<file path="src/rtl/mips_checkpoint_monitor.sv">
// ---------------------------------------------------------------------------
// mips_checkpoint_monitor
//   Self-check sequencer for the MIPS single-cycle core. It owns the core
//   reset and counts cycles from reset release. It walks a programmable
//   table of timed checkpoints and compares one probe channel per entry
//   against an expected value. It reports pass/fail, the number of
//   mismatches and the first failing entry.
//
//   Optional feature macro: CHECK_STOP_ON_FAIL_EN
//     defined   : the first failure ends the run. fail_count is then 1.
//     undefined : every entry is checked, and every failure is counted.
//
//   Timeout rule: once cycle_count reaches all-ones, the entry currently at
//   the pointer is still compared (it is necessarily due). Every entry after
//   it is counted as a failure, and the run ends.
// ---------------------------------------------------------------------------
module mips_checkpoint_monitor #(
  parameter int DATA_W       = 32,
  parameter int NUM_PROBES   = 4,   // >= 2
  parameter int NUM_CHECKS   = 8,   // >= 2
  parameter int CYC_W        = 16,
  parameter int RESET_CYCLES = 2    // >= 1
) (
  input  logic                            clk,
  input  logic                            reset,
  input  logic                            cfg_we,
  input  logic [$clog2(NUM_CHECKS)-1:0]   cfg_idx,
  input  logic [CYC_W-1:0]                cfg_cycle,
  input  logic [$clog2(NUM_PROBES)-1:0]   cfg_probe,
  input  logic [DATA_W-1:0]               cfg_expected,
  input  logic [$clog2(NUM_CHECKS):0]     cfg_num,
  input  logic                            start,
  input  logic [NUM_PROBES*DATA_W-1:0]    probe_data,
  output logic                            core_reset,
  output logic                            busy,
  output logic                            done,
  output logic                            pass,
  output logic [$clog2(NUM_CHECKS):0]     fail_count,
  output logic [$clog2(NUM_CHECKS)-1:0]   first_fail_idx,
  output logic [DATA_W-1:0]               first_fail_val,
  output logic [CYC_W-1:0]                cycle_count
);

  localparam int IDX_W = $clog2(NUM_CHECKS);
  localparam int PS_W  = $clog2(NUM_PROBES);
  localparam int FC_W  = $clog2(NUM_CHECKS) + 1;
  localparam int HC_W  = (RESET_CYCLES > 1) ? $clog2(RESET_CYCLES) : 1;

  localparam logic [HC_W-1:0] HOLD_LAST   = HC_W'(RESET_CYCLES - 1);
  localparam logic [FC_W-1:0] NUM_CHECK_V = FC_W'(NUM_CHECKS);

  typedef enum logic [1:0] {
    S_IDLE,   // core held in reset, waiting for start
    S_HOLD,   // core reset asserted for RESET_CYCLES cycles
    S_RUN,    // core running, checkpoints being consumed
    S_DONE    // core frozen, results stable
  } state_t;

  // Checkpoint table
  logic [CYC_W-1:0]  r_tbl_cycle [NUM_CHECKS];
  logic [PS_W-1:0]   r_tbl_probe [NUM_CHECKS];
  logic [DATA_W-1:0] r_tbl_exp   [NUM_CHECKS];

  // Run state
  state_t            r_state;
  state_t            w_state_nxt;
  logic [HC_W-1:0]   r_hold_cnt;
  logic [FC_W-1:0]   r_num;       // entries active in this run (clamped)
  logic [FC_W-1:0]   r_ptr;       // next entry to check
  logic [CYC_W-1:0]  r_cycle;
  logic [FC_W-1:0]   r_fail_cnt;
  logic [IDX_W-1:0]  r_ff_idx;
  logic [DATA_W-1:0] r_ff_val;

  // Current-entry decode and compare
  logic [IDX_W-1:0]  w_ptr_idx;
  logic [CYC_W-1:0]  w_ent_cycle;
  logic [PS_W-1:0]   w_ent_probe;
  logic [DATA_W-1:0] w_ent_exp;
  logic [DATA_W-1:0] w_probe_val;
  logic              w_probe_ok;  // selected channel exists
  logic              w_due;
  logic              w_sat;
  logic              w_last;
  logic              w_mismatch;
  logic              w_timeout;   // later entries can no longer be reached
  logic [FC_W-1:0]   w_left;      // entries after the current one
  logic [FC_W-1:0]   w_fail_inc;
  logic              w_start_run;
  logic              w_busy;

  assign w_busy      = (r_state == S_HOLD) || (r_state == S_RUN);
  assign w_ptr_idx   = r_ptr[IDX_W-1:0];
  assign w_ent_cycle = r_tbl_cycle[w_ptr_idx];
  assign w_ent_probe = r_tbl_probe[w_ptr_idx];
  assign w_ent_exp   = r_tbl_exp[w_ptr_idx];

  // Table write port. The host cannot change entries while a run uses them.
  // NOTE: the table has no reset. Its contents survive reset by design, and
  // leaving a RAM unreset lets it map onto block/distributed memory.
  always_ff @(posedge clk) begin
    if (cfg_we && !w_busy) begin
      r_tbl_cycle[cfg_idx] <= cfg_cycle;
      r_tbl_probe[cfg_idx] <= cfg_probe;
      r_tbl_exp[cfg_idx]   <= cfg_expected;
    end
  end

  // Probe channel mux. A selector with no matching channel flags the entry bad.
  // NOTE: every output of a combinational block gets a default first, so no
  // path through the block leaves a value unassigned (which would infer a latch).
  always_comb begin
    w_probe_val = '0;
    w_probe_ok  = 1'b0;
    for (int k = 0; k < NUM_PROBES; k++) begin
      if (w_ent_probe == PS_W'(k)) begin
        w_probe_val = probe_data[k*DATA_W +: DATA_W];
        w_probe_ok  = 1'b1;
      end
    end
  end

  // Checkpoint evaluation for the entry at the pointer.
  always_comb begin
    w_due      = (r_state == S_RUN) && (r_cycle >= w_ent_cycle);
    w_sat      = &r_cycle;
    w_last     = ((r_ptr + FC_W'(1)) == r_num);
    w_left     = r_num - r_ptr - FC_W'(1);
    w_mismatch = w_due && (!w_probe_ok || (w_probe_val != w_ent_exp));
    w_timeout  = w_due && w_sat && !w_last;
`ifdef CHECK_STOP_ON_FAIL_EN
    w_fail_inc = (w_mismatch || w_timeout) ? FC_W'(1) : FC_W'(0);
`else
    w_fail_inc = (w_mismatch ? FC_W'(1) : FC_W'(0)) +
                 (w_timeout  ? w_left   : FC_W'(0));
`endif
  end

  // Sequencer next-state logic.
  always_comb begin
    w_state_nxt = r_state;
    w_start_run = 1'b0;
    case (r_state)
      S_IDLE, S_DONE: begin
        if (start) begin
          w_state_nxt = S_HOLD;
          w_start_run = 1'b1;
        end
      end
      S_HOLD: begin
        if (r_hold_cnt == HOLD_LAST) begin
          w_state_nxt = (r_num == '0) ? S_DONE : S_RUN;
        end
      end
      S_RUN: begin
        if (w_due && (w_last || w_sat)) begin
          w_state_nxt = S_DONE;
        end
`ifdef CHECK_STOP_ON_FAIL_EN
        else if (w_mismatch) begin
          w_state_nxt = S_DONE;
        end
`endif
      end
      default: w_state_nxt = S_IDLE;
    endcase
  end

  // State register.
  // NOTE: sequential state uses non-blocking assignments, so every flop
  // samples values from before the edge, whatever order the blocks run in.
  always_ff @(posedge clk) begin
    if (reset) begin
      r_state <= S_IDLE;
    end else begin
      r_state <= w_state_nxt;
    end
  end

  // Run datapath: hold timer, pointer, cycle counter and failure record.
  always_ff @(posedge clk) begin
    if (reset) begin
      r_hold_cnt <= '0;
      r_num      <= '0;
      r_ptr      <= '0;
      r_cycle    <= '0;
      r_fail_cnt <= '0;
      r_ff_idx   <= '0;
      r_ff_val   <= '0;
    end else if (w_start_run) begin
      r_hold_cnt <= '0;
      r_num      <= (cfg_num > NUM_CHECK_V) ? NUM_CHECK_V : cfg_num;
      r_ptr      <= '0;
      r_cycle    <= '0;
      r_fail_cnt <= '0;
      r_ff_idx   <= '0;
      r_ff_val   <= '0;
    end else if (r_state == S_HOLD) begin
      r_hold_cnt <= r_hold_cnt + HC_W'(1);
    end else if (r_state == S_RUN) begin
      if (w_due) begin
        r_ptr <= r_ptr + FC_W'(1);
      end
      // The counter freezes on the edge that leaves RUN, so DONE shows the
      // cycle of the final check.
      if ((w_state_nxt == S_RUN) && !w_sat) begin
        r_cycle <= r_cycle + CYC_W'(1);
      end
      r_fail_cnt <= r_fail_cnt + w_fail_inc;
      if (r_fail_cnt == '0) begin
        if (w_mismatch) begin
          r_ff_idx <= w_ptr_idx;
          r_ff_val <= w_probe_val;
        end else if (w_timeout) begin
          r_ff_idx <= w_ptr_idx + IDX_W'(1);
          r_ff_val <= '0;
        end
      end
    end
  end

  // Outputs decode directly from registered state.
  always_comb begin
    core_reset     = (r_state != S_RUN);
    busy           = w_busy;
    done           = (r_state == S_DONE);
    pass           = (r_state == S_DONE) && (r_fail_cnt == '0);
    fail_count     = r_fail_cnt;
    first_fail_idx = r_ff_idx;
    first_fail_val = r_ff_val;
    cycle_count    = r_cycle;
  end

endmodule

</file>
<file path="config.mk">
export PLATFORM = asap7
export DESIGN_NAME = mips_checkpoint_monitor
export DESIGN_NICKNAME = d
export VERILOG_FILES = /design/src/rtl/mips_checkpoint_monitor.sv
export SDC_FILE = /design/constraint.sdc
export NUM_CORES = 1
export LEC_CHECK = 0
export BUFFER_PORTS_ARGS = -buffer_cell BUFx2_ASAP7_75t_R
export CORE_ASPECT_RATIO = 1.5
export CORE_MARGIN = 1.5
export CORE_UTILIZATION = 45
export CORNER = TC
export CTS_CLUSTER_DIAMETER = 15
export DETAILED_ROUTE_END_ITERATION = 8
export PLACE_DENSITY = 0.64
export SETUP_SLACK_MARGIN = 10.0
export SLEW_MARGIN = 15
export SYNTH_ARGS = -nofsm -noshare
export SYNTH_HDL_FRONTEND = slang
export SYNTH_SLANG_ARGS = --single-unit
</file>
<file path="constraint.sdc">
# times in ps, capacitances in fF
create_clock -name clk -period 880 [get_ports clk]
set_input_delay 88 -clock clk [delete_from_list [all_inputs] [get_ports clk]]
set_output_delay 88 -clock clk [all_outputs]
set_load 3 [all_outputs]
</file>
==> reports/qor.csv, run 1 <==
stage,metric,value,unit
placement,place_hpwl,5.68,mm
synth,synth_flop_cell,DFFHQNx1,
synth,netlist_area,352,sq um
setup_path,cp-end-kind,register,
min_path,hold_class,input pin to register,
sta,layout_min_cycle_time,808,ps
clocking,cts_resized,0,
status,status,"complete, no violations",
die,start_util,45.5,%
layout,finalNetCount,3109,
clocking,clk_path_buf_depth,3,
setup_path,crit_fanout,96,
die,core_area,775,sq um
power,p_leak,311,nW
grt,grt_pass1_vias,22600,
layout,final_cell_mix,"497 x AO21x1, 466 x DFFHQNx1, 417 x NOR2x1",
layout,antenna_cells,0,
clocking,cts-buffers-inserted,25,
clocking,cts_setup_buffers,0,
placement,pre_cts_ws,91.2,ps
setup_path,r2r_cells,17,
power,max-vdd-ir-drop,2.00,mV
clocking,clock_sinks,469,
sta,slew_headroom,18.2,%
clocking,cts_tree,done,
grt,grt_overflow,0,
synth,avgSynthCellArea,0.125,sq um
route,drtAntennaViolNets,0,
route,dr.pass1.iters,4,
clocking,clk_latency,99,ps
min_path,min_from,cfg_num[0],
power,switchingPower,0.611,mW
synth,async_flop_share,0,%
sta,setup_viol,0,
min_path,worst_hold_path.num_cells,2,
sta,setup_slack,71.6,ps
synth,synthCells,2814,
power,pwr-share-clk,23.7,%
placement,place.gp.congestion,0.579,
die,core.rowCount,126,
grt,grt-busiest-layer,M2,
sta,setup_tns,0,ps
synth,syn-num-nets,3007,
route,vias,24700,
setup_path,worstSetupPathType,register to register,
route,drc,0,
sta,finClkSkew,10.6,ps
sta,max_slew.worst_pin.slew,262,ps
clocking,clk_pin_slew,19,ps
placement,port-buffer-count,247,
die,io_pins,248,
setup_path,cp_slowest_cell,DFFHQNx3,
synth,synth-seq-cells,469,
grt,m4_usage,2.74,%
sta,clock.fmax,1.24,GHz
synth,ys_seq_area_share,38.8,%
flow_run,maxCapViolations,0,
setup_path,cp.required,963,ps
synth,yosys_warnings,1,
layout,layout-drive-gt1-share,24.1,%
setup_path,crit_arrival,891,ps
setup_path,critical_path.max_stage_delay,113,ps
setup_path,r2r-end,fail_count[3]$_SDFFE_PP0P_,
setup_path,path_cells,BUFx10 > OA211x2 > OR3x1 > NAND2x1 > AND4x1 > OR4x1 > AND5x1 > AND5x2 > AO31x2 > INVx1 > FAx1 > INVx1 > OA211x2 > AO221x1 > XNOR2x2 > AND3x1 > OA21x2,
layout,synthToLayoutAreaGrowth,7.07,%
setup_path,r2r_slack,72,ps
layout,final_common_cell,AO21x1,
sta,final-hold-violation-count,0,
sta,grt_setup_unrepaired,no,
power,switching_share,29.0,%
power,totalPowerFinal,2.10,mW
power,comb_power_share,29.3,%
power,p_per_area,5580,nW/um^2
synth,ys_types,48,
power,power_frac_seq,47.0,%
route,drt-vias-per-instance,7.74,
grt,use_m2,23.0,%
min_path,min_to,r_num[0]$_SDFFE_PP0P_,
power,p_int,1.49,mW
sta,drv_slew,0,
grt,grt_start_max_net_pins,101,
setup_path,cp-start-kind,register,
grt,grt_pass1_wl,12.5,mm
route,post_drt_wl_per_cell,2.62,microns
route,drtIter0Drc,574,
die,die_h,37.3,microns
route,drt-total-wl,8.34,mm
clocking,htree_levels,1,
sta,min_period_over_period,91.9,%
sta,hold_slack,10.0,ps
clocking,root_buffer,BUFx8,
grt,grt_util_m3,20.4,%
die,dieArea,963,sq um
die,die_w,25.8,microns
grt,grtUsageTotal,10.0,%
==> metal layers <==
layer  up-vias  wire (microns)
M1        9747               -
M6           0               0
M7           -               0
M5           0             336
M2       13400            3220
M3        1332            3940
M4         161             847
==> cell usage after synthesis, drive strengths merged, types with 39 or more instances <==
cell type / n / share of area (%)
AND2: 84 / 2.1
AOI211: 39 / 1.9
OA21: 40 / 1.2
OR3: 106 / 2.6
OA211: 162 / 5.4
NAND2: 177 / 4.4
NOR2: 417 / 10
BUF: 208 / 5.0
DFFHQN: 469 / 39
AO21: 498 / 12
AND3: 78 / 1.9
INV: 239 / 3.0
OAI21: 63 / 2.1
==> how the worst max path moves through the flow <==
| stage | to | cells past startpoint |
|---|---|---|
| 3_3_place_gp | fail_count[3]$_SDFFE_PP0P_ | 17 |
| 6_report | fail_count[3]$_SDFFE_PP0P_ | 17 |
| 5_1_grt | fail_count[3]$_SDFFE_PP0P_ | 17 |
| 4_1_cts | fail_count[3]$_SDFFE_PP0P_ | 17 |
| 2_1_floorplan | fail_count[3]$_SDFFE_PP0P_ | 20 |
| 3_5_place_dp | fail_count[3]$_SDFFE_PP0P_ | 17 |
==> critical path: cells and delay by family, from the launching register on <==
kind                     cells  cell delay, ps
AND/OR/NAND/NOR              7             242
AO/OA/AOI/OAI                5             205
flip-flops                   1             113
buffers and inverters        3             111
adder cells (fa/ha/maj)      1              38
XOR/XNOR                     1              32
==> flip-flops by register name, indices dropped and copies added (netlist names), named ones only <==
name and count:
first_fail_val 32, cycle_count 16, r_tbl_exp 256, r_tbl_probe 16, r_state 2, r_num 4
r_hold_cnt 1, r_ptr 4, first_fail_idx 3, r_tbl_cycle 128, fail_count 4
==> final cells by class <==
cell class	count	area, sq um
Inverter	239	10.5
Sequential cell	469	137
Tap cell	252	7.35
Multi-Input combinational cell	1898	187
Fill cell	3906	398
Clock buffer	36	10.8
Clock inverter	9	1.82
Timing Repair Buffer	283	22.5
==> power groups by stage <==
stage	clock network, mW	registers (mW)	logic [mW]
after floorplan	0	1.00	0.548
after global placement	0	1.01	0.605
after detailed placement	0	1.01	0.612
after CTS	0.505	0.990	0.615
after global routing	0.522	0.996	0.648
final	0.499	0.988	0.617
==> cells by family after synthesis <==
logic type | synth area share (%)
buffers and inverters | 8.00
adder cells (fa/ha/maj) | 0.455
AO/OA/AOI/OAI | 26.8
flip-flops | 38.8
XOR/XNOR | 1.24
AND/OR/NAND/NOR | 24.7
==> stage by stage <==
stage	util, %	area [sq um]	instances
floorplan	-	352	2814
global placement	47.0	364	3138
detailed placement	47.0	364	3138
CTS	48.6	377	3184
global route	48.7	377	3186
finish	48.7	377	3186
==> repair_timing <==
item                                    in CTS  in global routing
endpoints found under the setup margin       0                  0
hold endpoints to repair                     1                  0
hold buffers                                 1                  0
Power figures use the tool's default switching activity.
==> run 2, diff against run 1 <==
==> constraint.sdc (replaced) <==
# times in ps, capacitances in fF
create_clock -name clk -period 880 [get_ports clk]
set_input_delay 0 -clock clk [delete_from_list [all_inputs] [get_ports clk]]
set_output_delay 0 -clock clk [all_outputs]
set_load 3 [all_outputs]
==> reports/qor.csv, run 2 (synthesized netlist as in run 1, its figures left out) <==
stage,metric,value,unit
route,drtIter0Drc,607,
min_path,min_to,r_tbl_exp[6][9]$_DFFE_PP_,
layout,final_util,53.7,%
sta,max_slew.worst_pin.slew,273,ps
grt,grt_start_max_net_pins,101,
sta,hold_slack,5.51,ps
clocking,clk_latency,99,ps
placement,place.gp.congestion,0.579,
route,wl_m2,3.36,mm
route,vias,27200,
status,status,"complete, no violations",
grt,grtUsageTotal,10.5,%
layout,top_register,r_tbl_exp,
power,p_per_area,5240,nW/um^2
setup_path,path_cells,BUFx10 > OA211x2 > OR3x1 > NAND2x1 > AND4x1 > OR4x1 > AND5x1 > AND5x2 > AO31x2 > INVx1 > FAx1 > INVx1 > OA211x2 > AO221x1 > XNOR2x2 > AND3x1 > OA21x2,
die,core.rowCount,126,
setup_path,r2r_slack,58,ps
route,route.m4.wl,802,microns
layout,finalNetCount,3645,
setup_path,cp_slowest_cell,DFFHQNx3,
clocking,cts_hold_buffers,535,
setup_path,r2r-end,fail_count[3]$_SDFFE_PP0P_,
clocking,clk_pin_slew,21,ps
setup_path,crit_buf_inv,3,
layout,layout-drive-gt1-share,35.8,%
sta,clock.fmax,1.22,GHz
power,totalPowerFinal,2.18,mW
layout,final_cell_mix,"784 x BUFx2, 497 x AO21x1, 466 x DFFHQNx1",
sta,grt_setup_unrepaired,no,
sta,layout_min_cycle_time,822,ps
setup_path,cp.required,963,ps
route,drt-vias-per-instance,7.30,
die,die_w,25.8,microns
sta,final-hold-violation-count,0,
setup_path,critical_path.max_stage_delay,113,ps
layout,final_common_cell,BUFx2,
clocking,cts_resized,0,
route,dr.pass1.iters,4,
placement,placed_cells_incl_taps,3138,
power,p_leak,352,nW
clocking,clk_path_buf_depth,3,
route,post_drt_wl_per_cell,2.34,microns
clocking,root_buffer,BUFx8,
clocking,htree_levels,1,
die,core_area,775,sq um
setup_path,worstSetupPathType,register to register,
die,io_pins,248,
clocking,clock_sinks,469,
die,dieArea,963,sq um
route,drt-total-wl,8.69,mm
min_path,min_from,cfg_expected[9],
sta,drv_slew,0,
sta,finClkSkew,12.3,ps
setup_path,r2r_cells,17,
sta,setup_viol,0,
placement,place_hpwl,5.68,mm
clocking,cts_tree,done,
clocking,cts_setup_buffers,0,
power,max-vdd-ir-drop,1.88,mV
layout,largest_reg_flops,256,
layout,antenna_cells,0,
sta,slew_headroom,14.6,%
flow_run,maxCapViolations,0,
placement,port-buffer-count,247,
route,wl_m3,4.30,mm
layout,final_area,416,sq um
placement,pre_cts_ws,91.2,ps
route,drtAntennaViolNets,0,
min_path,hold_class,input pin to register,
grt,grt_overflow,0,
setup_path,cp_top_family,simple AND/OR/NAND/NOR gates,
placement,place_area,364,sq um
layout,final-instance-count-excl-fill,3722,
grt,grt_pass1_wl,13.3,mm
layout,synthToLayoutAreaGrowth,18.2,%
sta,min_period_over_period,93.4,%
setup_path,cp-end-kind,register,
setup_path,crit_arrival,905,ps
min_path,worst_hold_path.num_cells,6,
sta,setup_slack,58.1,ps
die,start_util,45.5,%
setup_path,crit_fanout,96,
setup_path,cp-start-kind,register,
clocking,cts-buffers-inserted,25,
grt,grt_pass1_vias,25400,
route,drc,0,
die,die_h,37.3,microns
sta,setup_tns,0,ps
## run 2: cell count changes in the layout (fill, tap and decap cells not counted)
cell / change
BUFx2: +536
## run 2: worst max-delay path by stage
stage | from | endpoint | slack [ps] | cells after the start
after CTS | register | fail_count[3]$_SDFFE_PP0P_ | 86 | 18
after detailed placement | register | fail_count[3]$_SDFFE_PP0P_ | 91 | 17
final | register | fail_count[3]$_SDFFE_PP0P_ | 58 | 17
after floorplan | register | fail_count[3]$_SDFFE_PP0P_ | 234 | 20
after global routing | register | fail_count[3]$_SDFFE_PP0P_ | 56 | 18
after global placement | register | fail_count[3]$_SDFFE_PP0P_ | 93 | 17
## run 2: power breakdown
part | switching (mW) | internal (mW) | total, mW
logic | 0.292 | 0.404 | 0.696
registers | 0.111 | 0.877 | 0.989
clock network | 0.230 | 0.269 | 0.500
total | 0.633 | 1.55 | 2.18
## run 2: routing by layer
metal	GRT usage, %	part of all wire (%)	vias to the layer above
M1	-	-	10800
M2	24.1	39	14700
M3	22.5	49	1486
M4	2.08	9.2	157
M5	1.97	2.6	0
M6	0	0	0
M7	0	0	-
## run 2: worst reg2reg max path, delay by kind of cell, from the launching register on
kind | cells | stage delay [ps]
XOR/XNOR | 1 | 33
flip-flops | 1 | 113
AO/OA/AOI/OAI | 5 | 259
AND/OR/NAND/NOR | 7 | 251
buffers and inverters | 3 | 115
adder cells (fa/ha/maj) | 1 | 38
## run 2: final cells by class
| cell class | instances | area, sq um |
|---|---|---|
| Clock buffer | 36 | 10.8 |
| Multi-Input combinational cell | 1898 | 187 |
| Clock inverter | 9 | 1.82 |
| Inverter | 239 | 10.5 |
| Fill cell | 4036 | 359 |
| Timing Repair Buffer | 819 | 61.6 |
| Tap cell | 252 | 7.35 |
| Sequential cell | 469 | 137 |
==> run 3, diff against run 2 <==
--- a/config.mk
+++ b/config.mk
@@ -7,12 +7,12 @@
 export LEC_CHECK = 0
 export BUFFER_PORTS_ARGS = -buffer_cell BUFx2_ASAP7_75t_R
 export CORE_ASPECT_RATIO = 1.5
-export CORE_MARGIN = 1.5
-export CORE_UTILIZATION = 45
+export CORE_MARGIN = 1
+export CORE_UTILIZATION = 25
 export CORNER = TC
 export CTS_CLUSTER_DIAMETER = 15
 export DETAILED_ROUTE_END_ITERATION = 8
-export PLACE_DENSITY = 0.64
+export PLACE_DENSITY = 0.41
 export SETUP_SLACK_MARGIN = 10.0
 export SLEW_MARGIN = 15
 export SYNTH_ARGS = -nofsm -noshare
==> reports/qor.csv, run 3 (synthesized netlist as in run 1, its figures left out) <==
stage,metric,value,unit
status,status,"complete, no violations",
sta,finClkSkew,10.5,ps
setup_path,worstSetupPathType,register to register,
sta,slew_headroom,25.6,%
setup_path,r2r_cells,18,
clocking,clock_sinks,469,
placement,place_hpwl,6.70,mm
route,drtIter0Drc,585,
route,drt-vias-per-instance,6.89,
layout,multi_input_area,187,sq um
grt,grt_pass1_vias,24800,
clocking,cts_resized,0,
clocking,htree_levels,1,
sta,max_slew.worst_pin.slew,238,ps
clocking,clk_path_buf_depth,3,
layout,layout-drive-gt1-share,35.1,%
power,max-vdd-ir-drop,2.25,mV
setup_path,cp.required,954,ps
placement,pre_cts_ws,98.3,ps
clocking,root_buffer,BUFx16f,
grt,grt_start_max_net_pins,101,
sta,setup_tns,0,ps
grt,grt_overflow,0,
grt,grt-busiest-layer,M2,
layout,final_cell_mix,"743 x BUFx2, 497 x AO21x1, 466 x DFFHQNx1",
grt,grt_pass1_wl,14.8,mm
layout,fillers,6934,
route,drc,0,
die,core.rowCount,170,
clocking,cts_setup_buffers,0,
route,drtAntennaViolNets,0,
clocking,cts-buffers-inserted,27,
route,post_drt_wl_per_cell,2.61,microns
die,io_pins,248,
layout,final_common_cell,BUFx2,
die,die_h,48.0,microns
setup_path,crit_arrival,847,ps
clocking,clk_pin_slew,18,ps
layout,antenna_cells,0,
clocking,cts_tree,done,
route,vias,26600,
setup_path,crit_fanout,52,
layout,register_area,137,sq um
route,drt-total-wl,10.1,mm
die,dieArea,1570,sq um
die,start_util,25.1,%
placement,place.gp.congestion,0.552,
setup_path,critPathCapture,fail_count[3]$_SDFFE_PP0P_,
sta,min_period_over_period,87.9,%
min_path,hold_class,input pin to register,
setup_path,cp-end-kind,register,
layout,finalNetCount,3608,
power,p_leak,353,nW
clocking,clk_latency,92,ps
grt,use_m2,17.8,%
placement,port-buffer-count,247,
setup_path,cp-start-kind,register,
grt,grt_util_m3,15.9,%
grt,grtUsageTotal,7.50,%
setup_path,r2r_slack,107,ps
setup_path,r2r-end,fail_count[3]$_SDFFE_PP0P_,
sta,layout_min_cycle_time,773,ps
layout,top_register,r_tbl_exp,
layout,final_util,29.9,%
grt,m4_usage,1.12,%
die,core_area,1410,sq um
power,p_per_area,5380,nW/um^2
die,die_w,32.7,microns
route,dr.pass1.iters,4,
sta,drv_slew,0,
sta,clock.fmax,1.29,GHz
flow_run,maxCapViolations,0,
sta,setup_slack,107,ps
sta,final-hold-violation-count,0,
layout,synthToLayoutAreaGrowth,19.4,%
sta,grt_setup_unrepaired,no,
sta,setup_viol,0,
layout,largest_reg_flops,256,
[run 3: cell types whose count changed in the layout (fill, tap and decap cells not counted)]
| cell | delta |
|---|---|
| BUFx2 | -41 |
| BUFx16f | -19 |
| BUFx24 | +19 |
| BUFx8 | -3 |
| CKINVDCx16 | +1 |
| BUFx4f | +5 |
| BUFx10 | -10 |
| BUFx6f | +12 |
| CKINVDCx9p33 | -1 |
| INVx13 | +2 |
| CKINVDCx5p33 | -1 |
[run 3: report_power, final]
part	switching (mW)	total (mW)	internal (mW)
Sequential	0.111	0.989	0.878
Combinational	0.294	0.695	0.401
Clock	0.250	0.578	0.329
Total	0.655	2.26	1.61
[run 3: metrics by stage]
stage	total power, mW	area, sq um	cells	hold slack, ps
detailed placement	1.63	370	3319	15.7
CTS	2.28	421	3860	0.221
finish	2.26	421	3860	4.78
global route	2.34	421	3860	0.631
global placement	1.63	370	3319	16.4
floorplan	1.55	352	2814	-2.84
[run 3: per-layer routing]
metal | up-vias | share of wire (%) | wire length (microns)
M1 | 10700 | - | -
M2 | 14900 | 44 | 4410
M3 | 840 | 49 | 4950
M4 | 173 | 4.7 | 474
M5 | 0 | 2.5 | 254
M6 | 0 | 0 | 0
M7 | - | 0 | 0
[run 3: repair_timing]
item / in CTS / in global routing
endpoints found under the setup margin: 0 / 0
hold endpoints to repair: 439 / 0
hold buffers: 493 / 0
[run 3: final cells by class]
class	instances	area share, %
Multi-Input combinational cell	1898	44.6
Sequential cell	469	32.5
Timing Repair Buffer	780	14.0
Clock buffer	38	3.02
Tap cell	426	2.95
Inverter	239	2.50
Clock inverter	10	0.468
[run 3: worst min-delay path by stage]
| stage | depth (start not counted) | endpoint | start | slack [ps] |
|---|---|---|---|---|
| finish | 4 | r_tbl_cycle[4][14]$_DFFE_PP_ | cfg_idx[2] | 5 |
| global route | 4 | r_tbl_cycle[4][14]$_DFFE_PP_ | cfg_idx[2] | 0.6 |
| CTS | 6 | r_tbl_exp[5][10]$_DFFE_PP_ | cfg_expected[10] | 0.2 |
| detailed placement | 2 | r_state[1]$_SDFF_PP0_ | reset | 16 |
| global placement | 2 | r_state[1]$_SDFF_PP0_ | reset | 16 |
| floorplan | 1 | r_state[1]$_SDFF_PP0_ | reset | -3 |
[run 3: worst max-delay path, cell delays in order, from the launching register on]
cell,delay [ps]
DFFHQNx3,103
BUFx6f,47
OR3x1,53
BUFx3,45
AND3x1,43
AOI211x1,15
BUFx2,25
AO21x1,19
XNOR2x2,29
AND5x1,45
AO31x2,37
INVx1,27
FAx1,37
INVx1,28
OA211x2,36
AO221x1,33
XNOR2x2,32
AND3x1,24
OA21x2,21
